### src/rtl/ttc_param_pkg9.sv
// rtl/ttc_param_pkg9.sv - register map, CTRL fields and IRQ layout for the timer block
package ttc_param_pkg9;

   localparam logic [7:0] CH_STRIDE       = 8'h10;
   localparam logic [3:0] OFF_CTRL        = 4'h0;
   localparam logic [3:0] OFF_INTERVAL    = 4'h4;
   localparam logic [3:0] OFF_MATCH       = 4'h8;
   localparam logic [3:0] OFF_COUNT       = 4'hC;
   localparam logic [7:0] ADDR_IRQ_STATUS = 8'hF0;
   localparam logic [7:0] ADDR_IRQ_EN     = 8'hF4;

   localparam int CTRL_EN      = 0;
   localparam int CTRL_MODE    = 1;
   localparam int CTRL_CLR     = 2;
   localparam int CTRL_PRE_LSB = 8;

   typedef enum logic {
      MODE_FREE     = 1'b0,
      MODE_INTERVAL = 1'b1
   } mode_e;

   function automatic logic [7:0] ch_base(input int ch);
      return 8'(ch) * CH_STRIDE;
   endfunction

   // each channel owns two adjacent IRQ bits: wrap/interval event, then match
   function automatic int wrap_bit(input int ch);
      return 2 * ch;
   endfunction

   function automatic int match_bit(input int ch);
      return 2 * ch + 1;
   endfunction

endpackage

### src/rtl/ttc_param_channel9.sv
// rtl/ttc_param_channel9.sv - one timer channel: prescaler, counter, compare, event pulses
module ttc_param_channel9
   import ttc_param_pkg9::*;
#(
   parameter int CNT_W = 16,
   parameter int PRE_W = 8
) (
   input  logic             clk,
   input  logic             rst,
   input  logic             en,
   input  mode_e            mode,
   input  logic [PRE_W-1:0] pre,
   input  logic [CNT_W-1:0] interval,
   input  logic [CNT_W-1:0] match,
   input  logic             clr,
   output logic [CNT_W-1:0] count,
   output logic             wrap_evt,
   output logic             match_evt
);

   localparam logic [CNT_W-1:0] CNT_ONE = 1;
   localparam logic [PRE_W-1:0] PRE_ONE = 1;

   logic [PRE_W-1:0] pre_cnt;
   logic [CNT_W-1:0] next_count;
   logic             tick;

   // a clear in the same cycle swallows the tick, so no events can fire
   always_comb begin
      tick       = en && (pre_cnt == pre) && !clr;
      next_count = count + CNT_ONE;
      wrap_evt   = 1'b0;
      if (mode == MODE_INTERVAL && count == interval) begin
         next_count = '0;
         wrap_evt   = tick;
      end else if (mode == MODE_FREE && count == '1) begin
         wrap_evt   = tick;
      end
      match_evt = tick && (next_count == match);
   end

   always_ff @(posedge clk or posedge rst) begin
      if (rst) begin
         pre_cnt <= '0;
         count   <= '0;
      end else if (clr) begin
         pre_cnt <= '0;
         count   <= '0;
      end else if (en) begin
         pre_cnt <= (pre_cnt == pre) ? '0 : pre_cnt + PRE_ONE;
         if (tick) begin
            count <= next_count;
         end
      end
   end

endmodule

### src/rtl/ttc_param9.sv
// rtl/ttc_param9.sv - APB timer block: register decode, IRQ status/enable, channel array
module ttc_param9
   import ttc_param_pkg9::*;
#(
   parameter int NUM_CH = 3,
   parameter int CNT_W  = 16,
   parameter int PRE_W  = 8
) (
   input  logic              pclk9,
   input  logic              p_reset9,
   input  logic              psel9,
   input  logic              penable9,
   input  logic              pwrite9,
   input  logic [7:0]        paddr9,
   input  logic [31:0]       pwdata9,
   output logic [31:0]       prdata9,
   output logic [NUM_CH-1:0] interrupt9
);

   localparam int SW = 2 * NUM_CH;

   logic              wr;
   logic              rd;
   logic [3:0]        off;
   logic [NUM_CH-1:0] ch_hit;
   logic [NUM_CH-1:0] en_r;
   mode_e             mode_r     [NUM_CH];
   logic [PRE_W-1:0]  pre_r      [NUM_CH];
   logic [CNT_W-1:0]  interval_r [NUM_CH];
   logic [CNT_W-1:0]  match_r    [NUM_CH];
   logic [CNT_W-1:0]  count_w    [NUM_CH];
   logic [NUM_CH-1:0] clr_w;
   logic [NUM_CH-1:0] wrap_w;
   logic [NUM_CH-1:0] match_w;
   logic [SW-1:0]     set_w;
   logic [SW-1:0]     w1c;
   logic [SW-1:0]     status;
   logic [SW-1:0]     irq_en;
   logic              unused_pwdata;

   assign wr            = psel9 & penable9 & pwrite9;
   assign rd            = psel9 & ~pwrite9;
   assign off           = paddr9[3:0];
   assign w1c           = (wr && paddr9 == ADDR_IRQ_STATUS) ? pwdata9[SW-1:0] : '0;
   assign unused_pwdata = ^pwdata9;

   for (genvar g = 0; g < NUM_CH; g++) begin : g_ch
      localparam logic [7:0] BASE = ch_base(g);

      assign ch_hit[g]            = (paddr9 & 8'hF0) == BASE;
      assign clr_w[g]             = wr && ch_hit[g] && off == OFF_CTRL && pwdata9[CTRL_CLR];
      assign set_w[wrap_bit(g)]   = wrap_w[g];
      assign set_w[match_bit(g)]  = match_w[g];

      ttc_param_channel9 #(.CNT_W(CNT_W), .PRE_W(PRE_W)) u_ch (
         .clk       (pclk9),
         .rst       (p_reset9),
         .en        (en_r[g]),
         .mode      (mode_r[g]),
         .pre       (pre_r[g]),
         .interval  (interval_r[g]),
         .match     (match_r[g]),
         .clr       (clr_w[g]),
         .count     (count_w[g]),
         .wrap_evt  (wrap_w[g]),
         .match_evt (match_w[g])
      );
   end

   always_ff @(posedge pclk9 or posedge p_reset9) begin
      if (p_reset9) begin
         en_r       <= '0;
         status     <= '0;
         irq_en     <= '0;
         interrupt9 <= '0;
         for (int n = 0; n < NUM_CH; n++) begin
            mode_r[n]     <= MODE_FREE;
            pre_r[n]      <= '0;
            interval_r[n] <= '0;
            match_r[n]    <= '0;
         end
      end else begin
         for (int n = 0; n < NUM_CH; n++) begin
            if (wr && ch_hit[n]) begin
               case (off)
                  OFF_CTRL: begin
                     en_r[n]   <= pwdata9[CTRL_EN];
                     mode_r[n] <= mode_e'(pwdata9[CTRL_MODE]);
                     pre_r[n]  <= pwdata9[CTRL_PRE_LSB +: PRE_W];
                  end
                  OFF_INTERVAL: interval_r[n] <= pwdata9[CNT_W-1:0];
                  OFF_MATCH:    match_r[n]    <= pwdata9[CNT_W-1:0];
                  default: ;
               endcase
            end
            interrupt9[n] <= |(status[wrap_bit(n) +: 2] & irq_en[wrap_bit(n) +: 2]);
         end
         // new events win over a coincident write-1-to-clear
         status <= (status & ~w1c) | set_w;
         if (wr && paddr9 == ADDR_IRQ_EN) begin
            irq_en <= pwdata9[SW-1:0];
         end
      end
   end

   always_comb begin
      prdata9 = '0;
      if (rd) begin
         if (paddr9 == ADDR_IRQ_STATUS) begin
            prdata9[SW-1:0] = status;
         end else if (paddr9 == ADDR_IRQ_EN) begin
            prdata9[SW-1:0] = irq_en;
         end else begin
            for (int n = 0; n < NUM_CH; n++) begin
               if (ch_hit[n]) begin
                  case (off)
                     OFF_CTRL: begin
                        prdata9[CTRL_EN]                  = en_r[n];
                        prdata9[CTRL_MODE]                = mode_r[n];
                        prdata9[CTRL_PRE_LSB +: PRE_W]    = pre_r[n];
                     end
                     OFF_INTERVAL: prdata9[CNT_W-1:0] = interval_r[n];
                     OFF_MATCH:    prdata9[CNT_W-1:0] = match_r[n];
                     OFF_COUNT:    prdata9[CNT_W-1:0] = count_w[n];
                     default: ;
                  endcase
               end
            end
         end
      end
   end

endmodule

### config.mk
export PLATFORM = ihp-sg13g2
export DESIGN_NAME = ttc_param9
export DESIGN_NICKNAME = d
export VERILOG_FILES = /design/src/rtl/ttc_param_pkg9.sv /design/src/rtl/ttc_param_channel9.sv /design/src/rtl/ttc_param9.sv
export SDC_FILE = /design/constraint.sdc
export NUM_CORES = 1
export LEC_CHECK = 0
export ABC_CLOCK_PERIOD_IN_PS = 5300
export BUFFER_PORTS_ARGS = -buffer_cell sg13g2_buf_2
export CORE_ASPECT_RATIO = 1.75
export CORE_UTILIZATION = 53
export DETAILED_ROUTE_END_ITERATION = 8
export PLACE_DENSITY = 0.72
export SYNTH_ARGS = -nofsm -noshare
export SYNTH_HDL_FRONTEND = slang
export SYNTH_SLANG_ARGS = --single-unit
### constraint.sdc
create_clock -name pclk9 -period 5.3 [get_ports pclk9]
set_clock_uncertainty 0.1 [all_clocks]
set_input_delay 0.265 -clock pclk9 [delete_from_list [all_inputs] [get_ports pclk9]]
set_output_delay 0.265 -clock pclk9 [all_outputs]
set_load 0.03 [all_outputs]
==> flow_metrics.tcl, run 1 <==
set metrics [dict create \
    final_core_util_pct 55.8 \
    critPathMaxFanout 8 \
    insertion_delay_ns 0.26 \
    gr-usage-all-layers_pct 11.6 \
    routed_via_density 7.57 \
    worstPathArrival_ns 2.15 \
    ctsHoldBuffers 0 \
    startpoint_type "input pin" \
    slew_violations 0 \
    yosys.area.top_type "dfrbpq_1" \
    core_mm2 0.0477 \
    grt_pass1_vias 11500 \
    cts_sinks 213 \
    clk_pin_slew_ns 0.02 \
    die_y_um 326 \
    drv_fanout 0 \
    start_util_pct 53.8 \
    p_seq_share_pct 58.3 \
    p_sw_share_pct 16.8 \
    crit_chain "buf_2, nor2_1, nand2_1, nor2_1, buf_1, buf_1, buf_1, a22oi_1, a21oi_1, nor3_1, nor2_1, buf_2" \
    final_layout_size_suffix_gt1_share_pct 5.29 \
    r2r_setup_slack_ns 2.86 \
    cell_internal_pwr_mw 3.20 \
    ys_top_cells_by_area "dfrbpq_1, mux2_1, buf_1, o21ai_1, xnor2_1" \
    r2r-start "g_ch[0].u_ch.count[4]" \
    grt-ovfl-total 0 \
    cts_tree "done" \
    hold_path.class "input pin to register" \
    layout.nets 1727 \
    seq_area_mm2 0.0104 \
    fillers 2612 \
    relSlewSlack_pct 71.7 \
    p_per_area_mw_per_mm2 145 \
    cts_resized 0 \
    port_buffers 47 \
    hold_end "pre_r[21]" \
    totalWireLength_um 58400 \
    cp_slowest_cell "nor2_1" \
    power_frac_comb_pct 5.3 \
    yosysMostFrequentCell "dfrbpq_1" \
    drc 0 \
    synth_common_cells "dfrbpq_1, buf_1, o21ai_1" \
    worst-r2r-cell-count 8 \
    crit_type "input pin to primary output" \
    synth_flop_cell "dfrbpq_1" \
    setup-tns-final_ns 0 \
    io_pins 80 \
    hold_ws_ns 0.113 \
    yosysUniqueCellTypes 35 \
    cp_data_required_time_ns 4.93 \
    grt_pass1_wl_um 86300 \
    dr.pass1.iters 5 \
    wire_per_inst_um 34.7 \
    dieArea_mm2 0.0657 \
    worstMarginPinSlew_ns 0.710 \
    worstHoldStart "pwdata9[13]" \
    clk_path_buf_depth 3 \
    synthToLayoutAreaGrowth_pct 3.68 \
    setup_viol 0 \
    avgSynthCellArea_um2 15.2 \
    syn_area_mm2 0.0257 \
    cts_root_buf "buf_16" \
    max_stage_delay_ns 0.41 \
    hold_depth 2 \
    diodes 0 \
    place.detailed.hpwl_um 47000 \
    rsz0062_at_grt "no" \
    drtAntennaViolNets 0 \
    synth_seq_area_share_pct 40.7 \
    vdd_ir_drop_max_mv 2.72 \
    synth-seq-cells 213 \
    max_cap_viol_count 0 \
    p_clk_share_pct 36.4 \
    finalHoldViolations 0 \
    cts_buffers 32 \
    grt_max_degree 9 \
    fmax_ghz 0.398 \
    worstSetupEndpointType "primary output" \
    multi_input_area_mm2 0.0127 \
    num_rows 76 \
    antenna_found_initial 0 \
    htreeDepth 2 \
    min_period_ns 2.51 \
    die_w_um 201 \
    yosysTopAreaCellShare_pct 40.7 \
    gp_congestion 0.559 \
    netlist_instances 1694 \
    cts_setup_buffers 0 \
    yosys_warnings 1 \
    p_leak_nw 1450 \
    min_period_over_period_pct 47.4 \
    rr_endpoint "status[1]" \
    taps 0 \
    p_sw_uw 649 \
    vias 12700 \
    status "complete, no violations" \
    drt-initial-drc-count 1307 \
]
[cells by family after synthesis]
group	share of synthesized area, %
buffers and inverters	9.66
AO/OA/AOI/OAI	15.5
XOR/XNOR	7.07
flip-flops	40.7
other	0.0283
multiplexers	7.86
AND/OR/NAND/NOR	19.2
[flip-flops by register name (all words and copies together), names as in the netlist]
register           count
mode_r                 3
g_ch.u_ch.count       48
interrupt9             3
pre_r                 24
status                 6
match_r               48
interval_r            48
g_ch.u_ch.pre_cnt     24
irq_en                 6
en_r                   3
[stage by stage]
step	power, mW	worst slack (ns)	std cells	cell area, um^2
CTS	3.85	2.85	1682	26600
detailed placement	2.46	2.86	1648	25100
finish	3.85	2.79	1682	26600
floorplan	2.43	1.12	1709	25800
global placement	2.46	2.90	1648	25100
global route	3.94	2.65	1682	26600
[worst max-delay path by stage]
stage	cells past startpoint	endpoint	slack (ns)	from
after floorplan	1	en_r[0]	1.12	p_reset9
after global placement	11	prdata9[8]	2.90	paddr9[0]
after detailed placement	11	prdata9[8]	2.86	paddr9[0]
after CTS	11	prdata9[8]	2.85	paddr9[0]
after global routing	8	status[1]	2.65	g_ch[0].u_ch.count[4]
final	12	prdata9[8]	2.79	paddr9[0]
[power groups by stage]
stage,Clock [mW],Combinational [mW],Sequential [mW]
after floorplan,0,0.171,2.26
after global placement,0,0.195,2.26
after detailed placement,0,0.200,2.26
after CTS,1.40,0.201,2.25
after global routing,1.46,0.224,2.25
final,1.40,0.203,2.25
[layout make-up]
| cell class | instances | area share [%] |
|---|---|---|
| Tie cell | 16 | 0.436 |
| Timing Repair Buffer | 201 | 5.80 |
| Multi-Input combinational cell | 1172 | 47.9 |
| Clock buffer | 34 | 5.71 |
| Sequential cell | 213 | 39.2 |
| Inverter | 46 | 0.941 |
[worst max-delay path: cells and delay by family]
kind / cells / cell delay (ns)
buffers and inverters: 5 / 0.90
and+or+nand+nor: 5 / 0.76
AOI/OAI and AO/OA: 2 / 0.22
[placed cells by master, fill, tap and decap left out, types with 3 or more instances in the layout]
cell / instances
a21o_1: 35
a21oi_1: 90
a221oi_1: 14
a22oi_1: 104
and2_1: 27
and3_1: 17
and4_1: 10
buf_1: 154
buf_16: 33
buf_2: 47
dfrbpq_1: 213
inv_1: 46
mux2_1: 109
nand2_1: 130
nand2b_1: 33
nand3_1: 48
nand3b_1: 15
nand4_1: 54
nor2_1: 94
nor2b_1: 21
nor3_1: 49
nor3_2: 3
nor4_1: 15
nor4_2: 4
o21ai_1: 152
or2_1: 9
or3_1: 4
or4_1: 8
tielo: 16
xnor2_1: 88
xor2_1: 37
[routing by layer]
layer   global-route usage (%)  vias up  wire length, um
Metal5                       0        -                4
Metal4                    1.58        2             7300
Metal3                    13.8      844            20200
Metal2                    32.8     5924            30900
Metal1                       -     5965                -
No activity file was read; power rests on OpenSTA's default activity.
==> run 2, diff against run 1 <==
Settings changed: ABC_CLOCK_PERIOD_IN_PS 5300 to 2020, PLACE_DENSITY 0.72 to 0.75.
Clock period 5.3 ns to 2.02 ns, I/O delays scaled along.
==> run 2 against run 1 <==
Against the previous run:
- first-iteration DRC count down 1.9%
- count of clock-buffer cells in the layout is the same
- clock power rose to 2.6 times the previous value
- critical path type is now register to register
- critical endpoint is now status[1]
- largest cell class unchanged
- largest power group unchanged
- highest routed layer unchanged
==> flow_metrics.tcl, run 2 (synthesis gave the netlist of run 1 again) <==
set metrics [dict create \
    status "complete, no violations" \
    min_period_over_period_pct 94.8 \
    drt-initial-drc-count 1282 \
    drc 0 \
    gr-usage-all-layers_pct 11.8 \
    total_power_mw 10.2 \
    worstMarginPinSlew_ns 0.502 \
    die_w_um 201 \
    place.detailed.hpwl_um 47700 \
    crit_chain "xnor2_1, nand4_1, nor3_2, nand2_2, buf_1, nand4_1, nand4_1, nand4_1, o21ai_1" \
    dr_wl_metal3_um 21100 \
    finalHoldViolations 0 \
    relSlewSlack_pct 80.0 \
    p_per_area_mw_per_mm2 368 \
    io_pins 80 \
    critPathMaxFanout 5 \
    port_buffers 47 \
    layout_commonest_cell "dfrbpq_1" \
    vias 13200 \
    cell_internal_pwr_mw 8.43 \
    drv_fanout 0 \
    p_sw_share_pct 17.0 \
    dr.pass1.iters 5 \
    fillers 2524 \
    power_frac_comb_pct 5.6 \
    slew_violations 0 \
    taps 0 \
    final_layout_size_suffix_gt1_share_pct 7.32 \
    max_cap_viol_count 0 \
    p_leak_nw 1410 \
    gp_congestion 0.545 \
    post-place-ws_ns 0.0666 \
    start_util_pct 53.8 \
    max_stage_delay_ns 0.25 \
    startpoint_type "register" \
    crit_type "register to register" \
    hold_path.class "input pin to register" \
    p_sw_mw 1.73 \
    cp_slowest_cell "nor3_2" \
    grt_pass1_vias 11800 \
    htreeDepth 2 \
    antenna_found_initial 0 \
    die_y_um 326 \
    r2r_setup_slack_ns 0.10 \
    grt-ovfl-total 0 \
    cts_root_buf "buf_16" \
    routed_via_density 7.44 \
    num_rows 76 \
    clk_pin_slew_ns 0.03 \
    clk_path_buf_depth 3 \
    cts_sinks 213 \
    min_period_ns 1.92 \
    core_mm2 0.0477 \
    drtAntennaViolNets 0 \
    crit_buf_inv 1 \
    dieArea_mm2 0.0657 \
    p_seq_share_pct 58.1 \
    crit_family "simple AND/OR/NAND/NOR gates" \
    cp_data_required_time_ns 2.05 \
    setup_viol 0 \
    fin_ws_ns 0.105 \
    cts_tree "done" \
    p_clk_share_pct 36.4 \
    crit_top_cell "nand4_1" \
    worstPathArrival_ns 1.94 \
    worstSetupEndpointType "register" \
    dr_wl_metal4_um 7060 \
    cts_buffers 32 \
    totalWireLength_um 59600 \
    reg.largest.list "g_ch.u_ch.count x48, interval_r x48, match_r x48" \
    insertion_delay_ns 0.26 \
    layout.nets 1820 \
    final_core_util_pct 57.8 \
    wire_per_inst_um 33.6 \
    diodes 0 \
    grt_pass1_wl_um 88700 \
    hold_ws_ns 0.0459 \
    fmax_ghz 0.522 \
    vdd_ir_drop_max_mv 17.7 \
    final_cell_mix "dfrbpq_1, buf_1, o21ai_1" \
    synthToLayoutAreaGrowth_pct 7.49 \
    grt_max_degree 9 \
    metal2_length_um 31500 \
]
## run 2: layout make-up
type                    instances  area [um^2]  share of cell area, %
flip-flops and latches        213        10400                   37.8
repair buffers                294         2490                   9.04
tie cells                      16          116                  0.421
clock buffers                  34         1520                   5.51
inverters                      46          256                  0.927
multi-input cells            1172        12800                   46.3
## run 2: stage by stage
| step | TNS (ns) | instances | instance area, um^2 |
|---|---|---|---|
| final | 0 | 1775 | 27600 |
| after global routing | -0.00881 | 1775 | 27600 |
| after CTS | 0 | 1765 | 27500 |
| after detailed placement | 0 | 1716 | 25700 |
| after global placement | 0 | 1716 | 25700 |
| after floorplan | 0 | 1709 | 25800 |
## run 2: worst register-to-register path, stage delays in order (launching register included)
cell      delay, ns
dfrbpq_1       0.24
xnor2_1        0.20
nand4_1        0.20
nor3_2         0.25
nand2_2        0.17
buf_1          0.13
nand4_1        0.06
nand4_1        0.24
nand4_1        0.11
o21ai_1        0.09
## run 2: per-layer routing
metal	share of wire (%)	vias up	track usage (%)
Metal3	35	838	14.5
Metal1	-	6165	-
Metal4	12	14	1.54
Metal5	0.13	-	0
Metal2	53	6196	33.0
## run 2: worst paths after layout
| check | startpoint | to | cells after the start |
|---|---|---|---|
| worst max-delay path | g_ch[0].u_ch.count[3] | status[1] | 9 |
| worst min-delay path | pwdata9[6] | match_r[6] | 2 |
| worst max register to register | g_ch[0].u_ch.count[3] | status[1] | 9 |
| worst min register to register | irq_en[0] | irq_en[0] | 2 |
| max in group asynchronous | p_reset9 | g_ch[0].u_ch.pre_cnt[1] | 6 |
| min in group asynchronous | p_reset9 | match_r[5] | 3 |
## run 2: power by group through the flow
| stage | clock network [mW] | logic [mW] | registers (mW) |
|---|---|---|---|
| 6_report | 3.69 | 0.564 | 5.90 |
| 5_1_grt | 3.83 | 0.609 | 5.91 |
| 4_1_cts | 3.68 | 0.552 | 5.90 |
| 3_5_place_dp | 0 | 0.529 | 5.95 |
| 3_3_place_gp | 0 | 0.519 | 5.94 |
| 2_1_floorplan | 0 | 0.450 | 5.87 |
## run 2: what timing repair did
action / 4_1_cts / 5_1_grt
setup buffers: 0 / 10
resized for setup: 0 / 8
endpoints found under the hold margin: 36 / 0
hold buffers: 15 / 0
setup endpoints to repair: 0 / 11
